**src/rtl/controller_mc.sv**
```systemverilog
// ---------------------------------------------------------------------------
// controller_mc
// Multi-cycle control FSM for an RV32I subset (lw, sw, R-type, I-type ALU,
// beq/bne/blt/bge, jal, jalr, lui). It drives every enable and mux of a
// shared-memory, single-ALU datapath with IR, OldPC, ALUOut and Data
// registers. It also counts retired instructions and halts on an
// unsupported opcode.
//
// Ports
//   clk, rst              rising-edge clock, asynchronous active-high reset
//   op, func3, func7      fields of the latched instruction register
//   Zero, lt              ALU flags used by conditional branches
//   PCWrite, AdrSrc, MemWrite, IRWrite, RegWrite   datapath enables/selects
//   ResultSrc, ALUSrcA, ALUSrcB, ImmSrc, ALUControl datapath mux/ALU controls
//   done                  high while halted on an unsupported opcode
//   instr_cnt             retired-instruction counter (wraps)
// ---------------------------------------------------------------------------
module controller_mc #(
    parameter int CNT_W = 32
) (
    input  logic             clk,
    input  logic             rst,
    input  logic [6:0]       op,
    input  logic [2:0]       func3,
    input  logic [6:0]       func7,
    input  logic             Zero,
    input  logic             lt,
    output logic             PCWrite,
    output logic             AdrSrc,
    output logic             MemWrite,
    output logic             IRWrite,
    output logic             RegWrite,
    output logic [1:0]       ResultSrc,
    output logic [1:0]       ALUSrcA,
    output logic [1:0]       ALUSrcB,
    output logic [2:0]       ImmSrc,
    output logic [2:0]       ALUControl,
    output logic             done,
    output logic [CNT_W-1:0] instr_cnt
);

    localparam logic [6:0] OP_LW   = 7'b0000011;
    localparam logic [6:0] OP_SW   = 7'b0100011;
    localparam logic [6:0] OP_R    = 7'b0110011;
    localparam logic [6:0] OP_I    = 7'b0010011;
    localparam logic [6:0] OP_B    = 7'b1100011;
    localparam logic [6:0] OP_JAL  = 7'b1101111;
    localparam logic [6:0] OP_JALR = 7'b1100111;
    localparam logic [6:0] OP_LUI  = 7'b0110111;

    typedef enum logic [3:0] {
        S_FETCH  = 4'd0,
        S_DECODE = 4'd1,
        S_MEMADR = 4'd2,
        S_MEMRD  = 4'd3,
        S_MEMWB  = 4'd4,
        S_MEMWR  = 4'd5,
        S_EXECR  = 4'd6,
        S_EXECI  = 4'd7,
        S_LUI    = 4'd8,
        S_ALUWB  = 4'd9,
        S_BRANCH = 4'd10,
        S_JALR   = 4'd11,
        S_JUMP   = 4'd12,
        S_HALT   = 4'd13
    } state_t;

    // Immediate format selected purely from the opcode.
    function automatic logic [2:0] imm_decode(input logic [6:0] opc);
        logic [2:0] imm;
        case (opc)
            OP_SW:   imm = 3'b001;
            OP_B:    imm = 3'b010;
            OP_JAL:  imm = 3'b011;
            OP_LUI:  imm = 3'b100;
            default: imm = 3'b000;
        endcase
        return imm;
    endfunction

    // ALUOp plus instruction fields to the ALU operation code.
    function automatic logic [2:0] alu_decode(input logic [1:0] aluop,
                                              input logic [2:0] f3,
                                              input logic [6:0] f7,
                                              input logic       is_r);
        logic [2:0] ctl;
        case (aluop)
            2'b00: ctl = 3'b000;
            2'b01: ctl = 3'b001;
            2'b11: ctl = 3'b100;
            2'b10: begin
                case (f3)
                    // Only register-register ops use func7 to pick subtract;
                    // an immediate's upper bits must not turn addi into sub.
                    3'b000:  ctl = (is_r && (f7 == 7'b0100000)) ? 3'b001 : 3'b000;
                    3'b111:  ctl = 3'b010;
                    3'b110:  ctl = 3'b011;
                    3'b100:  ctl = 3'b111;
                    3'b010:  ctl = 3'b101;
                    default: ctl = 3'b000;
                endcase
            end
            default: ctl = 3'b000;
        endcase
        return ctl;
    endfunction

    // Branch decision from func3 and the flags of the rs1-rs2 compare.
    function automatic logic branch_taken(input logic [2:0] f3,
                                          input logic       z,
                                          input logic       l);
        logic tk;
        case (f3)
            3'b000:  tk = z;
            3'b001:  tk = ~z;
            3'b100:  tk = l;
            3'b101:  tk = ~l;
            default: tk = 1'b0;
        endcase
        return tk;
    endfunction

    state_t           state_q, state_d;
    logic [CNT_W-1:0] cnt_q, cnt_d;
    logic             retire;

    logic             pc_write;
    logic             adr_src;
    logic             mem_write;
    logic             ir_write;
    logic             reg_write;
    logic [1:0]       result_src;
    logic [1:0]       alu_src_a;
    logic [1:0]       alu_src_b;
    logic [1:0]       alu_op;
    logic             halted;

    // State and retired-instruction counter registers.
    always_ff @(posedge clk or posedge rst) begin
        if (rst) begin
            state_q <= S_FETCH;
            cnt_q   <= {CNT_W{1'b0}};
        end else begin
            state_q <= state_d;
            cnt_q   <= cnt_d;
        end
    end

    // Next-state logic and Moore control decode.
    always_comb begin
        state_d    = state_q;
        retire     = 1'b0;
        pc_write   = 1'b0;
        adr_src    = 1'b0;
        mem_write  = 1'b0;
        ir_write   = 1'b0;
        reg_write  = 1'b0;
        result_src = 2'b00;
        alu_src_a  = 2'b00;
        alu_src_b  = 2'b00;
        alu_op     = 2'b00;
        halted     = 1'b0;
        case (state_q)
            S_FETCH: begin
                ir_write   = 1'b1;
                alu_src_b  = 2'b10;
                result_src = 2'b10;
                pc_write   = 1'b1;
                state_d    = S_DECODE;
            end
            S_DECODE: begin
                // ALUOut captures OldPC+imm, the branch/jal target.
                alu_src_a = 2'b01;
                alu_src_b = 2'b01;
                case (op)
                    OP_LW, OP_SW: state_d = S_MEMADR;
                    OP_R:         state_d = S_EXECR;
                    OP_I:         state_d = S_EXECI;
                    OP_B:         state_d = S_BRANCH;
                    OP_JAL:       state_d = S_JUMP;
                    OP_JALR:      state_d = S_JALR;
                    OP_LUI:       state_d = S_LUI;
                    default:      state_d = S_HALT;
                endcase
            end
            S_MEMADR: begin
                alu_src_a = 2'b10;
                alu_src_b = 2'b01;
                if (op == OP_SW) begin
                    state_d = S_MEMWR;
                end else begin
                    state_d = S_MEMRD;
                end
            end
            S_MEMRD: begin
                adr_src = 1'b1;
                state_d = S_MEMWB;
            end
            S_MEMWB: begin
                result_src = 2'b01;
                reg_write  = 1'b1;
                retire     = 1'b1;
                state_d    = S_FETCH;
            end
            S_MEMWR: begin
                adr_src   = 1'b1;
                mem_write = 1'b1;
                retire    = 1'b1;
                state_d   = S_FETCH;
            end
            S_EXECR: begin
                alu_src_a = 2'b10;
                alu_op    = 2'b10;
                state_d   = S_ALUWB;
            end
            S_EXECI: begin
                alu_src_a = 2'b10;
                alu_src_b = 2'b01;
                alu_op    = 2'b10;
                state_d   = S_ALUWB;
            end
            S_LUI: begin
                alu_src_b = 2'b01;
                alu_op    = 2'b11;
                state_d   = S_ALUWB;
            end
            S_ALUWB: begin
                reg_write = 1'b1;
                retire    = 1'b1;
                state_d   = S_FETCH;
            end
            S_BRANCH: begin
                // PC is loaded from ALUOut (target computed in DECODE).
                alu_src_a = 2'b10;
                alu_op    = 2'b01;
                pc_write  = branch_taken(func3, Zero, lt);
                retire    = 1'b1;
                state_d   = S_FETCH;
            end
            S_JALR: begin
                alu_src_a = 2'b10;
                alu_src_b = 2'b01;
                state_d   = S_JUMP;
            end
            S_JUMP: begin
                // PC <= ALUOut target while the ALU forms the link OldPC+4.
                alu_src_a = 2'b01;
                alu_src_b = 2'b10;
                pc_write  = 1'b1;
                state_d   = S_ALUWB;
            end
            S_HALT: begin
                halted  = 1'b1;
                state_d = S_HALT;
            end
            default: begin
                state_d = S_FETCH;
            end
        endcase
    end

    // Retired-instruction counter update, wrapping naturally.
    always_comb begin
        if (retire) begin
            cnt_d = cnt_q + {{(CNT_W-1){1'b0}}, 1'b1};
        end else begin
            cnt_d = cnt_q;
        end
    end

    // Output gating: nothing may write while reset is held.
    always_comb begin
        PCWrite    = 1'b0;
        AdrSrc     = 1'b0;
        MemWrite   = 1'b0;
        IRWrite    = 1'b0;
        RegWrite   = 1'b0;
        ResultSrc  = 2'b00;
        ALUSrcA    = 2'b00;
        ALUSrcB    = 2'b00;
        ImmSrc     = 3'b000;
        ALUControl = 3'b000;
        done       = 1'b0;
        if (rst) begin
            PCWrite = 1'b0;
        end else begin
            PCWrite    = pc_write;
            AdrSrc     = adr_src;
            MemWrite   = mem_write;
            IRWrite    = ir_write;
            RegWrite   = reg_write;
            ResultSrc  = result_src;
            ALUSrcA    = alu_src_a;
            ALUSrcB    = alu_src_b;
            ImmSrc     = imm_decode(op);
            ALUControl = alu_decode(alu_op, func3, func7, (op == OP_R));
            done       = halted;
        end
    end

    assign instr_cnt = cnt_q;

endmodule
```
**config.mk**
```make
export PLATFORM = ihp-sg13g2
export DESIGN_NAME = controller_mc
export DESIGN_NICKNAME = d
export VERILOG_FILES = /design/src/rtl/controller_mc.sv
export SDC_FILE = /design/constraint.sdc
export NUM_CORES = 1
export LEC_CHECK = 0
export ABC_AREA = 1
export BUFFER_PORTS_ARGS = -buffer_cell sg13g2_buf_2
export CORE_UTILIZATION = 30
export CTS_BUF_LIST = sg13g2_buf_16
export CTS_CLUSTER_DIAMETER = 80
export DETAILED_ROUTE_END_ITERATION = 10
export PLACE_DENSITY_LB_ADDON = 0.3
export SLEW_MARGIN = 20
export SYNTH_ARGS = -nofsm -noshare
export SYNTH_HDL_FRONTEND = slang
export SYNTH_SLANG_ARGS = --single-unit
export TNS_END_PERCENT = 100
```
**constraint.sdc**
```tcl
create_clock -name clk -period 1.7 [get_ports clk]
set_input_delay 0.085 -clock clk [delete_from_list [all_inputs] [get_ports clk]]
set_output_delay 0.085 -clock clk [all_outputs]
set_load 0.005 [all_outputs]
```
After elaboration in Yosys (flattened, before gate mapping) --
Cells that the tools add are included.
Word-level totals: bits in registers 36, input bits 21, output and inout port bits 50, logic and storage cells 80
Operators by class: add/subtract/negate cells 1, equal/unequal tests 31, muxes and demuxes 30, bitwise gates (word level) 2, reductions and logical operators 14
Operators with widths (number):
- one-hot mux 4 bit (7 select lines) | 2
- adder 32 x 1 -> 32 bit, second input constant | 1
- equality test 7 x 6 -> 1 bit, second input constant | 4
- equality test 4 bit, second input constant | 6
- one-hot mux 3 bit (4 select lines) | 2
- equality test 7 bit, second input constant | 3
- equality test 4 x 3 -> 1 bit, second input constant | 4
- one-hot mux 3 bit (5 select lines) | 1
- two-way mux 1 bit | 13
- equality test 3 bit, second input constant | 4
- one-hot mux 2 bit (2 select lines) | 3
- OR reduction 2 bit | 6
- OR reduction 5 bit | 2
- two-way mux 3 bit | 3
- equality test 4 x 2 -> 1 bit, second input constant | 2
- OR reduction 4 bit | 2
- equality test 7 x 2 -> 1 bit, second input constant | 1
- equality test 7 x 5 -> 1 bit, second input constant | 1
- two-way mux 2 bit | 3
- one-hot mux 2 bit (3 select lines) | 1
- equality test 2 bit, second input constant | 2
- equality test 4 x 1 -> 1 bit, second input constant | 1
- zero test 4 bit | 1
- one-hot mux 1 bit (4 select lines) | 1
- 8 further kinds | 9

Depth between registers and ports, before layout --
Gate-level depths: netlist of the first run.
depth in word-level cells 6, depth in mapped cells 10, gate-level depth less buffers 10

Least setup slack after synthesis of the first run --
Ideal clock, no wire load.
path kind input to output, start point in rst, end point out PCWrite, data arrival time 1100 ps, required time 1615 ps, slack 515 ps, cell stages on the path 4, buffers on the path 0, cell sequence inv_1 -> nand2_1 -> a21oi_1 -> a21o_1
Between the ends: longest elaborated chain between the ends 1
Ends and longest elaborated chain:
- start, declared | RTL line 22 | input logic rst,
- two-way mux 1 bit | RTL line 284 | if (rst) begin
- end, declared | RTL line 28 | output logic PCWrite,
No other way between the ends.

Worst setup path in the final report of the first run --
start point reg state_q[1], end point reg cnt_q[28], in the netlist instr_cnt[28]
Between the ends: longest elaborated chain between the ends 3, elaborated cells between the ends (all ways) 6, those cells by class eq/ne (4); mux (1); reduce/logical (1)
Ends and longest elaborated chain:
- start, declared | RTL line 123 | state_t state_q, state_d;
- start signal, assigned | RTL line 144 | state_q <= state_d;
- equality test 4 bit / equality test 4 x 3 -> 1 bit (equally long branches) | RTL line 163 | case (state_q)
- OR reduction 4 bit (no source line) *
- two-way mux 1 bit * | RTL line 163
- end signal, assigned | RTL line 142 | cnt_q <= {CNT_W{1'b0}};
- end signal, assigned | RTL line 145 | cnt_q <= cnt_d;
- end, declared | RTL line 124 | logic [CNT_W-1:0] cnt_q, cnt_d;
Mark *: on every way between the ends. The rest lies on a longest branch, timed or not. A chain may end at the register's enable or synchronous reset.

==> results of run 1 <==
-- layout make-up --
cell class	count	area [um2]
fill	808	7430
multi-input combinational	193	1870
sequential	36	1760
timing repair buffer	76	679
clock buffer	9	408
inverter	40	240
clock inverter	4	21.8
-- kinds of logic after synthesis --
logic type | count (synthesis)
AO/OA/AOI/OAI | 32
XOR/XNOR | 19
buffers and inverters | 42
flip-flops | 36
AND/OR/NAND/NOR | 142
-- routing by layer --
metal / wire, um / global-route usage / up-vias
Metal5: 0 / 0 / -
Metal4: 31 / 0 / 0
Metal3: 3260 / 0.0749 / 10
Metal2: 4590 / 0.129 / 852
Metal1: - / - / 1070
-- cells in the mapped netlist (all sizes together) (2+ instances only) --
cell    count  area share
nand3      10       0.023
nand4       5       0.014
buf         2      0.0037
nand2      43       0.093
dfrbpq     36        0.45
and2        2      0.0047
o21ai       7       0.016
a221oi      2      0.0075
xor2       11       0.041
xnor2       8       0.030
nor3       18       0.048
a21o        2      0.0065
nand2b      6       0.015
nor2       45       0.098
nor2b       8       0.021
nor4        4       0.011
inv        40       0.062
a21oi      20       0.047
-- per-stage QoR --
stage	worst slack (ns)	total power, mW
floorplan	0.515	1.76
global placement	0.441	1.97
detailed placement	0.416	1.98
CTS	0.394	3.05
global route	0.278	3.16
finish	0.407	3.02
-- layout by cell type (no fill, tap or decap), types with 6 or more instances in the layout --
cell      instances
buf_1             6
nor3_1           15
nand2_2          14
buf_16            9
nand3_1          10
nor2_2           15
nor2b_1           6
a21oi_1          20
o21ai_1           7
xnor2_1           8
inv_1            38
nand2_1          29
xor2_1           11
dfrbpq_1         36
buf_2            70
nor2_1           30
-- where the power goes --
| group | total (mW) | internal, mW | switching [mW] |
|---|---|---|---|
| sequential | 1.39 | 1.30 | 0.0909 |
| combinational | 0.579 | 0.241 | 0.338 |
| clock | 1.05 | 0.774 | 0.280 |
-- flip-flops by register name (all words and copies together), names as in the netlist --
name,cells
instr_cnt,32
state_q,4
-- path summary, 6_finish.rpt --
| check | startpoint | to | depth (start not counted) |
|---|---|---|---|
| setup / recovery | state_q[1] | instr_cnt[28] | 9 |
| hold / removal | op[4] | state_q[1] | 5 |
| setup reg to reg | state_q[1] | instr_cnt[28] | 9 |
| hold reg to reg | instr_cnt[31] | instr_cnt[31] | 1 |
| max in group asynchronous | rst | instr_cnt[22] | 4 |
| min in group asynchronous | rst | instr_cnt[0] | 2 |
-- worst max-delay path, stage by stage, from the launching register on --
cell	delay, ns
dfrbpq_1	0.25
inv_4	0.07
nand2_2	0.10
nor2_2	0.08
nor2_2	0.05
nand2_2	0.07
nand3_1	0.12
nor3_2	0.20
nand2_2	0.11
xnor2_1	0.11
==> key figures, run 1 <==
Outcome
  • Run status: finished clean

Detailed routing
  • DR iter-0 viols: 109
  • Via count: 1932
  • WL/cell: 22.0 um
  • WL final: 7880 um
  • Pre-antenna DRT Iters: 4
  • Remaining DRCs: 0
  • Antenna Nets Post-Route: 0
  • Vias per cell: 5.40

Timing
  • Tmin final: 1.29 ns
  • Final Hold Fails: 0
  • Max-fanout violation count: 0
  • Setup TNS: 0 ns
  • Fmax: 773 MHz
  • Slew of the pin with the lowest slew margin: 0.241 ns
  • Final period utilization: 0.761
  • Final Setup Violations: 0
  • RSZ-0062 raised after global routing: no
  • Final max-slew violation count: 0
  • Hold_ws: 0.268 ns
  • Skew final: 0.00161 ns
  • Slew headroom: 0.904

Setup path
  • Critical path type: reg -> reg
  • Startpoint Class: flop
  • Worst Setup End Kind: flop
  • R2r setup slk: 0.41 ns
  • Critical path data required time: 1.73 ns
  • CP max FO: 6
  • Critical Path AT: 1.33 ns

Power and ir drop
  • VDD IR max: 0.00743 V
  • Total power density per cell area: 606 mW/mm2
  • Leak: 489 nW

Global route
  • Tot GR Track Use: 0.0495
  • First-pass GRT wire length: 12300 um
  • Initial antenna violation count: 0
  • Largest net degree at the start of global routing: 9
  • Overflow after GRT: 0
  • Vias in the first global route: 2004

Yosys
  • Avg Cell Area, Syn: 14.4 um2
  • Post-synthesis sequential area ratio: 0.453
  • Xor/xnor cell area share of the yosys netlist: 0.0709
  • Count of different cell masters after synthesis: 27
  • Post-synthesis compound-gate area fraction: 0.0797
  • Cell Area, Synth: 0.00389 mm2
  • Syn. warnings: 1
  • Primary FF master, synth: dfrbpq_1
  • Post-synth net total: 292
  • Post-synthesis mux area share: 0
  • Largest family of logic cells by synthesized area: simple AND/OR/NAND/NOR gates
  • Simple-Gate Fraction of Synth Area: 0.331
  • Yosys reg bits: 36
  • Synth Instances: 271

Finish
  • Layout Nets: 377
  • Area Growth Syn to Fin: 28.1%
  • Non-Filler Instances: 358
  • Share of cells above drive strength 1: 0.335
  • Final Core Density: 0.402
  • Inserted Diodes: 0
  • Design area: 0.00499 mm2

Die
  • Die width: 149 um
  • Standard-cell row count: 29
  • Placeable Area: 0.0124 mm2
  • TAP cells: 0
  • Starting Density: 0.313
  • Height of the die: 149 um
  • Die area: 0.0222 mm2
  • IO Count: 71

Placement
  • DP HPWL: 6500 um
  • Gpl congestion: 0.489
  • Placed cells: 345
  • Number of port buffers: 70
  • Placed cell area: 0.00456 mm2

CTS
  • CTS max path bufs: 2
  • Hold buffer count at cts: 0
  • Post-CTS sizing: 0
  • CTS Sinks: 36
  • TritonCTS clock tree: built
  • Worst-skew pair later-pin latency: 0.16 ns
  • Clock root cell: buf_16
  • Post-CTS Setup Inserts: 0
  • CTS Buf Count: 9
  • Clock transition at path regs: 0.02 ns
  • Htree depth: 3

Min path
  • Path category of the worst min-delay check: in -> reg

Flow run
  • Max Cap Viol: 0
Note: power is estimated with default switching activity, not from simulation.
==> inputs of run 2 (changes only) <==
clock period = 1.3 ns   (was 1.7 ns; I/O delays follow)
==> run 2 against run 1 <==
Net effect:
- die area unchanged
- largest power group unchanged
- critical path depth up 1
- first-iteration DRC count up 9.2%
- sequential cell count unchanged
- non-clock buffer count up 15
- clock-buffer cell count unchanged
- power up 33%
- worst hold slack worse by 0.019 ns
- largest cell class unchanged
- clock power up 32%
- routed wire length up 3.9%
- design area up 2.5%
==> key figures, run 2 (same netlist as run 1, synthesis figures left out) <==
Timing
  • Slew of the pin with the lowest slew margin: 0.219 ns (-0.0222 ns)
  • Slew headroom: 0.913 (+0.00885)
  • Post-route setup slack: 0.0660 ns (-0.341 ns)
  • Final Setup Violations: 0 (unchanged)
  • Setup TNS: 0 ns (unchanged)
  • Final Hold Fails: 0 (unchanged)
  • Tmin final: 1.23 ns (-0.0591 ns)
  • RSZ-0062 raised after global routing: yes
  • Fmax: 810 MHz (+4.8%)
  • Final period utilization: 0.949 (+0.189)
  • Hold_ws: 0.249 ns (-0.0191 ns)
  • Max-fanout violation count: 0 (unchanged)
  • Skew final: 0.00272 ns (+0.00111 ns)
  • Final max-slew violation count: 0 (unchanged)

Setup path
  • Critical Path AT: 1.27 ns (-0.06 ns)
  • WP buf/inv: 1 (unchanged)
  • Critical path data required time: 1.34 ns (-0.39 ns)
  • CP max FO: 6 (unchanged)
  • Worst r2r dst: instr_cnt[30]
  • WP depth: 10 (+1)
  • Most used cell, CP: nand2_2
  • Worst Setup End Kind: flop
  • Cell family with most CP delay: simple AND/OR/NAND/NOR gates
  • Slowest stage delay, CP: 0.22 ns (-0.03 ns)
  • Critical-path cell list: inv_4 > nand2_2 > nor2_2 > nor2_2 > nand2_2 > nand3_1 > nor3_2 > nand2_2 > nor2_1 > a21oi_1
  • Crit path capture: instr_cnt[30]
  • R2r setup slk: 0.07 ns (-0.34 ns)
  • Startpoint Class: flop
  • CP max-delay cell: dfrbpq_2
  • Critical path type: reg -> reg
  • Reg2Reg Depth: 10 (+1)
  • Reg2reg start: state_q[1]
  • Crit path from: state_q[1]

Finish
  • Non-Filler Instances: 373 (+4.2%)
  • Number of flip-flops under the largest register name: 32 (unchanged)
  • Share of cells above drive strength 1: 0.338 (+0.00261)
  • Fill cells: 802 (-0.74%)
  • Area Growth Syn to Fin: 31.3%
  • Inserted Diodes: 0 (unchanged)
  • Final Core Density: 0.411 (+0.00994)
  • FF/Latch Area: 0.00177 mm2 (+0.41%)
  • Area of the multi-input gates: 0.00188 mm2 (+0.39%)
  • Design area: 0.00511 mm2 (+2.5%)
  • Layout Nets: 392 (+4.0%)
  • Most frequent cells in the layout: 70 x buf_2, 38 x inv_1, 32 x dfrbpq_1
  • Commonest non-fill, non-tap cell in the layout: buf_2

CTS
  • Htree depth: 3 (unchanged)
  • Clock transition at path regs: 0.02 ns (about the same)
  • Hold buffer count at cts: 0 (unchanged)
  • Worst-skew pair later-pin latency: 0.16 ns (about the same)
  • TritonCTS clock tree: built
  • Clock root cell: buf_16
  • CTS Sinks: 36 (unchanged)
  • CTS max path bufs: 2 (unchanged)
  • CTS Buf Count: 9 (unchanged)

Detailed routing
  • Remaining DRCs: 0 (unchanged)
  • WL Metal3: 3440 um (+5.4%)
  • Via count: 2017 (+4.4%)
  • Antenna Nets Post-Route: 0 (unchanged)
  • Routed wl Metal4: 153 um (+390%)
  • WL/cell: 21.9 um (-0.23%)
  • Vias per cell: 5.41 (+0.20%)
  • Metal2 WL: 4600 um (+0.26%)
  • WL final: 8190 um (+3.9%)
  • DR iter-0 viols: 119 (+9.2%)
  • Pre-antenna DRT Iters: 4 (unchanged)

Flow run
  • Max Cap Viol: 0 (unchanged)

Power and ir drop
  • P_int: 3.07 mW (+33%)
  • Clock power frac: 0.345 (-0.004)
  • VDD IR max: 0.00695 V (-6.4%)
  • Overall power: 4.03 mW (+33%)
  • Switching share of total power: 0.238 (+0.00397)
  • Total power density per cell area: 789 mW/mm2 (+30%)
  • Reg power frac: 0.450 (-0.009)
  • P_sw: 0.961 mW (+36%)
  • Leak: 482 nW (-1.5%)
  • Part of the power in combinational logic: 0.205 (+0.013)

Placement
  • Placed cells: 355 (+2.9%)
  • Number of port buffers: 70 (unchanged)
  • DP HPWL: 6790 um (+4.3%)
  • Setup Slack @ Placement: 0.0331 ns (-0.383 ns)
  • Placed cell area: 0.00463 mm2 (+1.6%)
  • Gpl congestion: 0.499 (+2.0%)

Die
  • Starting Density: 0.313 (unchanged)
  • TAP cells: 0 (unchanged)
  • Height of the die: 149 um (unchanged)
  • Die area: 0.0222 mm2 (unchanged)
  • Die width: 149 um (unchanged)
  • Placeable Area: 0.0124 mm2 (unchanged)
  • Standard-cell row count: 29 (unchanged)
  • IO Count: 71 (unchanged)

Global route
  • Initial antenna violation count: 0 (unchanged)
  • Largest net degree at the start of global routing: 9 (unchanged)
  • Tot GR Track Use: 0.0521 (+0.00263)
  • Overflow after GRT: 0 (unchanged)
  • Vias in the first global route: 2084 (+4.0%)
  • First-pass GRT wire length: 12900 um (+4.8%)

Outcome
  • Run status: finished clean

Min path
  • Path category of the worst min-delay check: in -> reg
run 2: cell count changes in the layout (fill, tap and decap cells not counted):
cell / change
buf_1: +15
dfrbpq_1: -4
dfrbpq_2: +4
nor2_1: -1
nor2_2: +1
nor2b_1: -1
nor2b_2: +1
run 2: timing repair:
action	4_1_cts	5_1_grt
endpoints found under the hold margin	0	0
resized for setup	0	6
setup buffers	0	5
endpoints found under the setup margin	0	6
run 2: worst min-delay path: cells and delay by family:
kind	cells	cell delay (ns)
and+or+nand+nor	2	0.12
buffers and inverters	2	0.12
AOI/OAI and AO/OA	1	0.04
run 2: power by group through the flow:
stage	Combinational, mW	Sequential [mW]	Clock, mW
after CTS	0.816	1.80	1.41
final	0.826	1.81	1.39
after global placement	0.806	1.81	0
after global routing	0.943	1.83	1.46
after detailed placement	0.812	1.81	0
after floorplan	0.491	1.81	0
run 2: layout make-up:
class,count,share of cell area
timing repair buffer,91,0.154
multi-input combinational,193,0.368
inverter,40,0.0469
sequential,36,0.347
clock inverter,4,0.00426
clock buffer,9,0.0799
run 2: per-layer routing:
metal   vias up  share of wire  track usage
Metal1     1100              -            -
Metal2      893           0.56        0.136
Metal3       24           0.42       0.0790
Metal4        0          0.019            0
Metal5        -              0            0
run 2: worst min-delay path by stage:
stage,startpoint,end,cells after the start
3_3_place_gp,instr_cnt[31],instr_cnt[31],1
5_1_grt,op[4],state_q[1],5
4_1_cts,op[4],state_q[1],5
3_5_place_dp,instr_cnt[31],instr_cnt[31],1
2_1_floorplan,rst,MemWrite,1
6_report,op[4],state_q[1],5
